File: src/rtl/bcd_scan_driver.sv
// Time-multiplexed BCD seven-segment driver with frame-synchronous digit snapshot,
// leading-zero blanking and a per-slot ghost-suppression blank interval.
module bcd_scan_driver #(
   parameter int unsigned NUM_DIGITS   = 4,
   parameter int unsigned REFRESH_DIV  = 100000,
   parameter int unsigned BLANK_CYCLES = 1000,
   parameter int unsigned ACTIVE_LOW   = 1
) (
   input  logic                          clk,
   input  logic                          rst,
   input  logic [4*NUM_DIGITS-1:0]       digits_in,
   input  logic [NUM_DIGITS-1:0]         dp_in,
   input  logic                          en,
   input  logic                          lz_blank,
   output logic [NUM_DIGITS-1:0]         anode,
   output logic [6:0]                    seg,
   output logic                          dp,
   output logic [$clog2(NUM_DIGITS)-1:0] cur_dig,
   output logic                          frame_done
);

   localparam int unsigned IDX_W = $clog2(NUM_DIGITS);
   localparam int unsigned DIV_W = $clog2(REFRESH_DIV);

   localparam logic                  OFF       = (ACTIVE_LOW != 0) ? 1'b1 : 1'b0;
   localparam logic [6:0]            SEG_OFF   = {7{OFF}};
   localparam logic [NUM_DIGITS-1:0] ANODE_OFF = {NUM_DIGITS{OFF}};

   localparam logic [DIV_W-1:0] DIV_LAST = DIV_W'(REFRESH_DIV - 1);
   localparam logic [IDX_W-1:0] IDX_LAST = IDX_W'(NUM_DIGITS - 1);

   // Scan state
   logic [DIV_W-1:0] div_q, div_d;
   logic [IDX_W-1:0] idx_q, idx_d;

   // Frame-synchronous snapshot of the inputs
   logic [NUM_DIGITS-1:0][3:0] shadow_dig_q;
   logic [NUM_DIGITS-1:0]      shadow_dp_q;

   // Registered outputs
   logic [NUM_DIGITS-1:0] anode_q;
   logic [6:0]            seg_q;
   logic                  dp_q;
   logic [IDX_W-1:0]      cur_dig_q;
   logic                  frame_done_q;

   logic                  slot_last;
   logic                  frame_evt;
   logic                  slot_open;
   logic                  drive_on;
   logic [NUM_DIGITS-1:0] blank_mask;
   logic [NUM_DIGITS-1:0] anode_onehot;
   logic [3:0]            cur_code;
   logic [6:0]            seg_code;

   function automatic logic [6:0] bcd_decode(input logic [3:0] code);
      logic [6:0] s;
      case (code)
         4'd0:    s = 7'h3F;
         4'd1:    s = 7'h06;
         4'd2:    s = 7'h5B;
         4'd3:    s = 7'h4F;
         4'd4:    s = 7'h66;
         4'd5:    s = 7'h6D;
         4'd6:    s = 7'h7D;
         4'd7:    s = 7'h07;
         4'd8:    s = 7'h7F;
         4'd9:    s = 7'h6F;
         default: s = 7'h40;
      endcase
      return s;
   endfunction

   // Prescaler and digit index
   always_comb begin
      slot_last = (div_q == DIV_LAST);
      frame_evt = slot_last && (idx_q == IDX_LAST);
      div_d     = slot_last ? '0 : div_q + DIV_W'(1);
      idx_d     = idx_q;
      if (slot_last) begin
         idx_d = (idx_q == IDX_LAST) ? '0 : idx_q + IDX_W'(1);
      end
   end

   // The first BLANK_CYCLES of every slot keep all anodes dark to hide ghosting.
   if (BLANK_CYCLES == 0) begin : g_no_blank
      assign slot_open = 1'b1;
   end else begin : g_blank
      assign slot_open = (div_q >= DIV_W'(BLANK_CYCLES));
   end

   // A digit above position 0 is blanked when it and every higher digit are zero.
   always_comb begin
      logic zero_run;
      blank_mask = '0;
      zero_run   = lz_blank;
      for (int i = NUM_DIGITS - 1; i >= 1; i--) begin
         zero_run      = zero_run && (shadow_dig_q[i] == 4'd0);
         blank_mask[i] = zero_run;
      end
   end

   always_comb begin
      anode_onehot        = '0;
      anode_onehot[idx_q] = 1'b1;
      cur_code            = shadow_dig_q[idx_q];
      seg_code            = bcd_decode(cur_code);
      drive_on            = en && slot_open && !blank_mask[idx_q];
   end

   always_ff @(posedge clk) begin
      if (rst) begin
         div_q        <= '0;
         idx_q        <= '0;
         shadow_dig_q <= '0;
         shadow_dp_q  <= '0;
         anode_q      <= ANODE_OFF;
         seg_q        <= SEG_OFF;
         dp_q         <= OFF;
         cur_dig_q    <= '0;
         frame_done_q <= 1'b0;
      end else begin
         div_q        <= div_d;
         idx_q        <= idx_d;
         frame_done_q <= frame_evt;
         cur_dig_q    <= idx_q;
         if (frame_evt) begin
            shadow_dig_q <= digits_in;
            shadow_dp_q  <= dp_in;
         end
         if (drive_on) begin
            anode_q <= anode_onehot ^ ANODE_OFF;
            seg_q   <= seg_code ^ SEG_OFF;
            dp_q    <= shadow_dp_q[idx_q] ^ OFF;
         end else begin
            anode_q <= ANODE_OFF;
            seg_q   <= SEG_OFF;
            dp_q    <= OFF;
         end
      end
   end

   assign anode      = anode_q;
   assign seg        = seg_q;
   assign dp         = dp_q;
   assign cur_dig    = cur_dig_q;
   assign frame_done = frame_done_q;

endmodule

File: config.mk
export PLATFORM = asap7
export DESIGN_NAME = bcd_scan_driver
export DESIGN_NICKNAME = d
export VERILOG_FILES = /design/src/rtl/bcd_scan_driver.sv
export SDC_FILE = /design/constraint.sdc
export NUM_CORES = 1
export LEC_CHECK = 0
export BUFFER_PORTS_ARGS = -buffer_cell BUFx2_ASAP7_75t_R
export CAP_MARGIN = 20
export CORE_UTILIZATION = 25
export CORNER = BC
export DETAILED_ROUTE_END_ITERATION = 8
export PLACE_DENSITY = 0.45
export SLEW_MARGIN = 25
export SYNTH_ARGS = -nofsm -noshare
export SYNTH_HDL_FRONTEND = slang
export SYNTH_SLANG_ARGS = --single-unit
File: constraint.sdc
# times in ps, capacitances in fF
create_clock -name clk -period 420 [get_ports clk]
set_input_delay 42 -clock clk [delete_from_list [all_inputs] [get_ports clk]]
set_output_delay 42 -clock clk [all_outputs]
set_load 3 [all_outputs]
==> metrics.md, run 1 <==
| Metric | Value |
|---|---|
| Insertion delay to the later sink of the worst-skew pair | `45 ps` |
| Ports | `39` |
| Syn avg cell area | `roughly 0.14 µm²` |
| DRC | `0` |
| ANT nets after route | `0` |
| Total gr overflow | `0` |
| Final number of hold-violating endpoints | `0` |
| Fin util | `0.293` |
| Yosys reg bits | `54` |
| Max Used Layer | `M5` |
| CP Class | `register to register` |
| Setup Buffers After CTS | `0` |
| Detailed Routing Iterations Pass 1 | `3` |
| Final HPWL DP | `502 µm` |
| Total Wirelength | `670 µm` |
| CTS H-tree depth | `2` |
| Total number of vias | `2,366` |
| First-pass GRT wire length | `~1100 µm` |
| M3 wire length | `~270 µm` |
| Cts hold-fix bufs | `0` |
| Core footprint | `between 100 and 150 µm²` |
| Simple-gate share of the synthesized area | `0.256` |
| Finished Cell Area | `around 42 µm²` |
| MaxCap Viol Count | `0` |
| Nets | `329` |
| RSZ-0062 raised after global routing | `false` |
| Via-per-instance ratio | `6.02` |
| Gr usage total | `0.0420` |
| Die width | `approximately 14 µm` |
| Fillers | `705` |
| Post-synthesis xor/xnor area fraction | `0.0215` |
| Req. time, crit path | `around 460 ps` |
| Worst Tran Pin Value | `between 100 and 150 ps` |
| Max clock buf depth | `2` |
| M2 Routed Length | `between 300 and 400 µm` |
| Leakage power | `roughly 27 nW` |
| Largest family of logic cells by synthesized area | `simple AND/OR/NAND/NOR gates` |
| Final setup fails | `0` |
| Clock root buffer | `BUFx4` |
| YS warnings | `1` |
| Period utilization | `0.640` |
| Post-synthesis adder-cell area fraction | `0` |
| Compound-cell area share of the yosys netlist | `0.233` |
| Die Area | `202 µm²` |
| Starting density of the core | `0.259` |
| Peak Freq | `roughly 3.7 GHz` |
| Slew headroom | `0.554` |
| Vias in the first global route | `about 2,200` |
| Critical path capture point type | `register` |
| Setup TNS | `0 ps` |
| Status | `finished clean` |
| Synth cell types | `32` |
| N_diodes | `0` |
| Post-Synthesis Cells | `273` |
| Routability cong. | `approximately 0.51` |
| Clk pin slew, worst setup/hold paths | `20 ps` |
| PwrDens | `approximately 7000 nW/µm²` |
| Worst Clk Skew | `3.28 ps` |
| Cell Rows | `44` |
| Worst Hold Class | `input pin to register` |
| CTS Buf Count | `5` |
| Die extent in y | `between 10 and 15 µm` |
| Average wire per standard cell | `around 1.7 µm` |
| Syn Std Cell Area | `approximately 37 µm²` |
| Buffers on Ports | `38` |
| Crit Path Max Fanout | `24` |
| CTS resizes | `0` |
| Worst EP arrival | `between 300 and 400 ps` |
| Clk sinks | `54` |
| Initial drt markers | `77` |
| CTS tree | `done` |
| Sequential area share after synthesis | `0.422` |
| Area delta synth->final | `13.3%` |
| Pin count of the biggest net entering global routing | `31` |
| Maximum vdd drop | `about 0.0016 V` |
| Crit path time final | `~270 ps` |
| Synth Net Count | `approximately 300` |
| Hold WS | `7.02 ps` |
| Placed standard-cell area | `~42 µm²` |
| Layout cell share with drive strength beyond 1 | `0.370` |
| CP Launch Type | `register` |
| M4 WL | `roughly 42 µm` |
| Slew Limit Fails | `0` |
-- sequential cells by signal (all words and copies together), names as in the netlist --
name and count:
dp 1, idx_q 2, seg 7, cur_dig 2
anode 4, frame_done 1, shadow_dig_q 16, shadow_dp_q 4
div_q 17
-- cell usage after synthesis --
cell type / instances / area share
AND3x2: 1 / 0.0027
INVx2: 2 / 0.0031
AND4x1: 3 / 0.0082
OA21x2: 1 / 0.0027
NAND2x1: 35 / 0.082
OA211x2: 25 / 0.078
OR3x4: 1 / 0.0035
AND2x2: 15 / 0.035
NOR2x1: 4 / 0.0094
AO31x2: 1 / 0.0062
AO22x1: 3 / 0.011
BUFx4f: 2 / 0.0062
OR4x1: 8 / 0.022
AO21x1: 14 / 0.033
XNOR2x2: 2 / 0.0086
OR5x1: 3 / 0.0094
DFFHQNx1: 54 / 0.42
AOI211x1: 6 / 0.028
INVx1: 25 / 0.029
OR2x4: 3 / 0.0094
BUFx6f: 1 / 0.0039
AO221x1: 3 / 0.012
AO211x2: 6 / 0.037
AND5x1: 1 / 0.0031
XOR2x2: 3 / 0.013
OR2x2: 4 / 0.0094
BUFx2: 11 / 0.021
AND3x1: 15 / 0.035
OR4x2: 1 / 0.0031
OR3x1: 10 / 0.023
OAI21x1: 8 / 0.025
BUFx3: 2 / 0.0047
-- worst max-delay path, cell delays in order, from the launching register on --
cell	delay [ps]
DFFHQNx1	48
OR5x1	55
OR5x1	76
BUFx6f	36
NAND2x1	12
OA211x2	20
-- cells by family after synthesis --
| group | after synthesis |
|---|---|
| flops | 54 |
| compound gates | 67 |
| buf+inv | 43 |
| simple gates | 104 |
| xor+xnor | 5 |
-- through the flow --
stage / setup slack (ps) / cells / total power, mW
4_1_cts: 157 / 393 / 0.301
5_1_grt: 144 / 393 / 0.306
3_3_place_gp: 157 / 386 / 0.213
6_report: 151 / 393 / 0.297
3_5_place_dp: 154 / 386 / 0.213
2_1_floorplan: 208 / 273 / 0.208
-- placed cells by master (no fill, tap or decap), drive strengths merged --
| cell | n |
|---|---|
| XOR2 | 3 |
| OAI21 | 8 |
| AND2 | 15 |
| AND3 | 16 |
| AO211 | 6 |
| NOR2 | 4 |
| AO21 | 14 |
| OR4 | 9 |
| AOI211 | 6 |
| OR5 | 3 |
| AO31 | 1 |
| OA211 | 25 |
| XNOR2 | 2 |
| OR2 | 7 |
| INV | 27 |
| OA21 | 1 |
| AND5 | 1 |
| AO22 | 3 |
| OR3 | 11 |
| NAND2 | 35 |
| BUF | 48 |
| AND4 | 3 |
| DFFHQN | 54 |
| AO221 | 3 |
-- worst paths after layout --
path	startpoint	end	slack, ps	cells after the start
max	div_q[3]	shadow_dp_q[1]	151	5
min	rst	cur_dig[0]	7	2
max reg2reg	div_q[3]	shadow_dp_q[1]	151	5
min reg2reg	div_q[0]	div_q[0]	48	1
-- power by group --
group	total, mW	switching [mW]	internal [mW]
Combinational	0.0104	0.00438	0.00602
Sequential	0.194	0.00119	0.193
Clock	0.0925	0.0575	0.0349
-- layer usage --
layer	up-vias	global-route usage
M7	-	0
M6	0	0
M5	0	0.0169
M4	22	0.0144
M3	77	0.0679
M2	1252	0.108
M1	1015	-
-- final cells by class --
class	count	area, µm²	area share
flip-flops and latches	54	15.7	0.372
multi-input cells	176	19.0	0.450
clock buffers	7	0.656	0.0155
well taps	88	2.57	0.0606
repair buffers	41	3.09	0.0731
inverters	27	1.21	0.0286
No activity file was read; power rests on OpenSTA's default activity.
==> inputs of run 2 (changes only) <==
- ABC_AREA: unset -> 1
- PLACE_DENSITY: 0.45 -> 0.46
- clock period: 420 -> 230 ps (I/O delays scaled with it)
==> run 2 against run 1 <==
Synthesized cell count increased by 34%; routed wire length up 24%; sequential share of layout area decreased by 8.1 points; critical path type unchanged; global-route usage grew 0.17 points; final area rose by 28%; worst hold slack worse by 3.8 ps; sequential power grew 82%; critical endpoint is now shadow_dig_q[12]; count of clock-buffer cells in the layout shrank 1; core utilization about the same; largest power group unchanged; clock skew grew 0.72 ps.
==> metrics.md, run 2 <==
| Metric | Value |
|---|---|
| Largest register by flop count | `div_q` |
| Nets | `about 450` |
| Via-per-instance ratio | `5.46` |
| Fillers | `~880` |
| Crit-path most repeated cell | `NAND2x2` |
| Crit Path Max Fanout | `21` |
| CP Class | `register to register` |
| DRC | `0` |
| Average wire per standard cell | `between 1.5 and 2 µm` |
| CTS tree | `done` |
| PwrDens | `10,500 nW/µm²` |
| Area delta synth->final | `14.5%` |
| Fin util | `0.293` |
| Primary FF master, synth | `DFFHQNx1` |
| MaxCap Viol Count | `0` |
| Sequential area share after synthesis | `0.334` |
| Clk pin slew, worst setup/hold paths | `around 23 ps` |
| Status | `finished clean` |
| Multi-input gate area | `between 20 and 30 µm²` |
| Register Area | `15.7 µm²` |
| Maximum vdd drop | `0.00302 V` |
| Worst EP arrival | `~230 ps` |
| P_sw | `around 0.13 mW` |
| Clk sinks | `54` |
| Pin count of the biggest net entering global routing | `26` |
| Synth top cells by count | `54 x DFFHQNx1, 53 x INVx1, 41 x NOR2x1` |
| Insertion delay to the later sink of the worst-skew pair | `roughly 46 ps` |
| CTS H-tree depth | `2` |
| Clock group share of total power | `0.319` |
| Worst-path cell with the longest stage delay | `DFFHQNx1` |
| Slew headroom | `0.741` |
| Die Area | `about 250 µm²` |
| Clock root buffer | `BUFx4` |
| Buffers on Ports | `38` |
| Vias in the first global route | `roughly 3,000` |
| Placed Instances | `approximately 500` |
| Hold WS | `~3.2 ps` |
| Detailed Routing Iterations Pass 1 | `3` |
| ANT nets after route | `0` |
| Syn avg cell area | `approximately 0.13 µm²` |
| Logic pwr share | `0.058` |
| Cell Rows | `50` |
| Total gr overflow | `0` |
| Worst Hold Class | `input pin to register` |
| Setup TNS | `0 ps` |
| CP Launch Type | `register` |
| First-pass GRT wire length | `1390 µm` |
| Synth async-reset ratio | `0` |
| Delay-heaviest family, CP | `simple AND/OR/NAND/NOR gates` |
| Die width | `15.7 µm` |
| Non-Filler Instances | `between 500 and 600` |
| Synth Net Count | `between 300 and 400` |
| Critical path capture point type | `register` |
| Routability cong. | `between 0.5 and 0.6` |
| CTS Buf Count | `5` |
| Most common cell after layout, fill and taps aside | `BUFx2` |
| Most frequent cells in the layout | `58 x BUFx2, 54 x DFFHQNx1, 53 x INVx1` |
| Core footprint | `between 150 and 200 µm²` |
| Total Power | `approximately 0.57 mW` |
| Slew Limit Fails | `0` |
| Peak Freq | `5.00 GHz` |
| Initial drt markers | `31` |
| Max incr delay on CP | `56 ps` |
| N_diodes | `0` |
| Final setup fails | `0` |
| Yosys top cell area share | `0.334` |
| YS warnings | `1` |
| Crit path time final | `between 200 and 250 ps` |
| Most common cell in the synthesized netlist | `DFFHQNx1` |
| Leakage power | `about 34 nW` |
| Flip-flop count of the largest register after layout | `17` |
| Syn Std Cell Area | `approximately 47 µm²` |
| Synth cell types | `32` |
| Ports | `39` |
| RSZ-0062 raised after global routing | `false` |
| Yosys reg bits | `54` |
| Worst Tran Pin Value | `roughly 83 ps` |
| Req. time, crit path | `about 260 ps` |
| Gr usage total | `0.0437` |
| Die extent in y | `about 16 µm` |
| Top post-synthesis cells by area | `DFFHQNx1 33%, OAI21x1 8.6%, NAND3x1 8.5%` |
| Worst Clk Skew | `4.00 ps` |
| WP buf/inv | `2` |
| Largest area contributor in the netlist | `DFFHQNx1` |
| Total number of vias | `~2,900` |
| CP cell instances | `INVx3 > NAND2x1 > NOR2x1 > NAND2x2 > NOR2x2 > NAND2x2 > BUFx6f > OAI21x1 > AOI21x1` |
| Total Wirelength | `832 µm` |
| Period utilization | `0.870` |
| Switching share of power | `0.235` |
| Seq pwr share | `0.623` |
| Power Internal | `roughly 0.43 mW` |
| Starting density of the core | `0.256` |
| Final number of hold-violating endpoints | `0` |
| Layout cell share with drive strength beyond 1 | `0.297` |
| Post-Synthesis Cells | `365` |
| Max clock buf depth | `2` |
| Final HPWL DP | `approximately 660 µm` |
==> run 2: cell count changes in the layout (fill, tap and decap cells not counted), moves of 8 or more <==
| cell | change |
|---|---|
| OR3x1 | -8 |
| OR4x1 | -8 |
| OAI21x1 | +27 |
| INVx1 | +28 |
| NOR2x1 | +37 |
| AO21x1 | -8 |
| AOI21x1 | +33 |
| NAND2x2 | +8 |
| BUFx2 | +18 |
| NAND3x1 | +25 |
| OA211x2 | -25 |
==> run 2: power groups by stage <==
stage                     clock network, mW  registers [mW]  logic, mW
after floorplan                           0           0.369     0.0137
after global placement                    0           0.369     0.0258
after detailed placement                  0           0.369     0.0257
after CTS                             0.187           0.354     0.0334
after global routing                  0.196           0.354     0.0346
final                                 0.181           0.354     0.0328
==> run 2: cell families (layout without fill, tap and decap cells) <==
family | count (synthesis) | count (layout) | share of synthesized area
flops | 54 | 54 | 0.334
buf+inv | 77 | 136 | 0.105
simple gates | 148 | 148 | 0.345
compound gates | 78 | 78 | 0.188
xor+xnor | 8 | 8 | 0.0275
==> run 2: path summary, 6_finish.rpt <==
| check | depth (start not counted) | startpoint | slack [ps] | endpoint |
|---|---|---|---|---|
| setup / recovery | 9 | div_q[15] | 30 | shadow_dig_q[12] |
| hold / removal | 3 | rst | 3 | div_q[4] |
| setup reg to reg | 9 | div_q[15] | 30 | shadow_dig_q[12] |
| hold reg to reg | 3 | shadow_dp_q[2] | 43 | shadow_dp_q[2] |
==> run 2: layout make-up <==
cell class              instances  share of cell area
well taps                     100              0.0540
flip-flops and latches         54               0.291
clock buffers                   6              0.0116
clock inverters                 1             0.00135
inverters                      61              0.0548
repair buffers                 68              0.0966
multi-input cells             234               0.490
==> run 2: routing by layer <==
| layer | GRT usage | routed length [µm] | up-vias |
|---|---|---|---|
| M5 | 0.0119 | 23 | 0 |
| M3 | 0.0872 | 399 | 74 |
| M4 | 0.0155 | 39 | 22 |
| M6 | 0 | 0 | 0 |
| M1 | - | - | 1260 |
| M2 | 0.0978 | 369 | 1507 |
| M7 | 0 | 0 | - |
==> run 2: repair_timing <==
item                      CTS  global route
hold buffers               20             0
gates resized for setup     0             0
setup buffers               0             0
hold endpoints to repair   20             0
==> run 2: worst reg2reg max path, stage delays in order, from the launching register on <==
cell and delay [ps]:
DFFHQNx1 56, INVx3 12, NAND2x1 11, NOR2x1 13, NAND2x2 17, NOR2x2 11
NAND2x2 15, BUFx6f 24, OAI21x1 19, AOI21x1 9
==> run 2: stage by stage <==
step / worst slack (ps) / area, µm²
detailed placement: 33.7 / 51.9
floorplan: 48.1 / 47.2
global route: 23.6 / 54.0
finish: 29.8 / 54.0
global placement: 32.1 / 51.9
CTS: 32.0 / 54.0
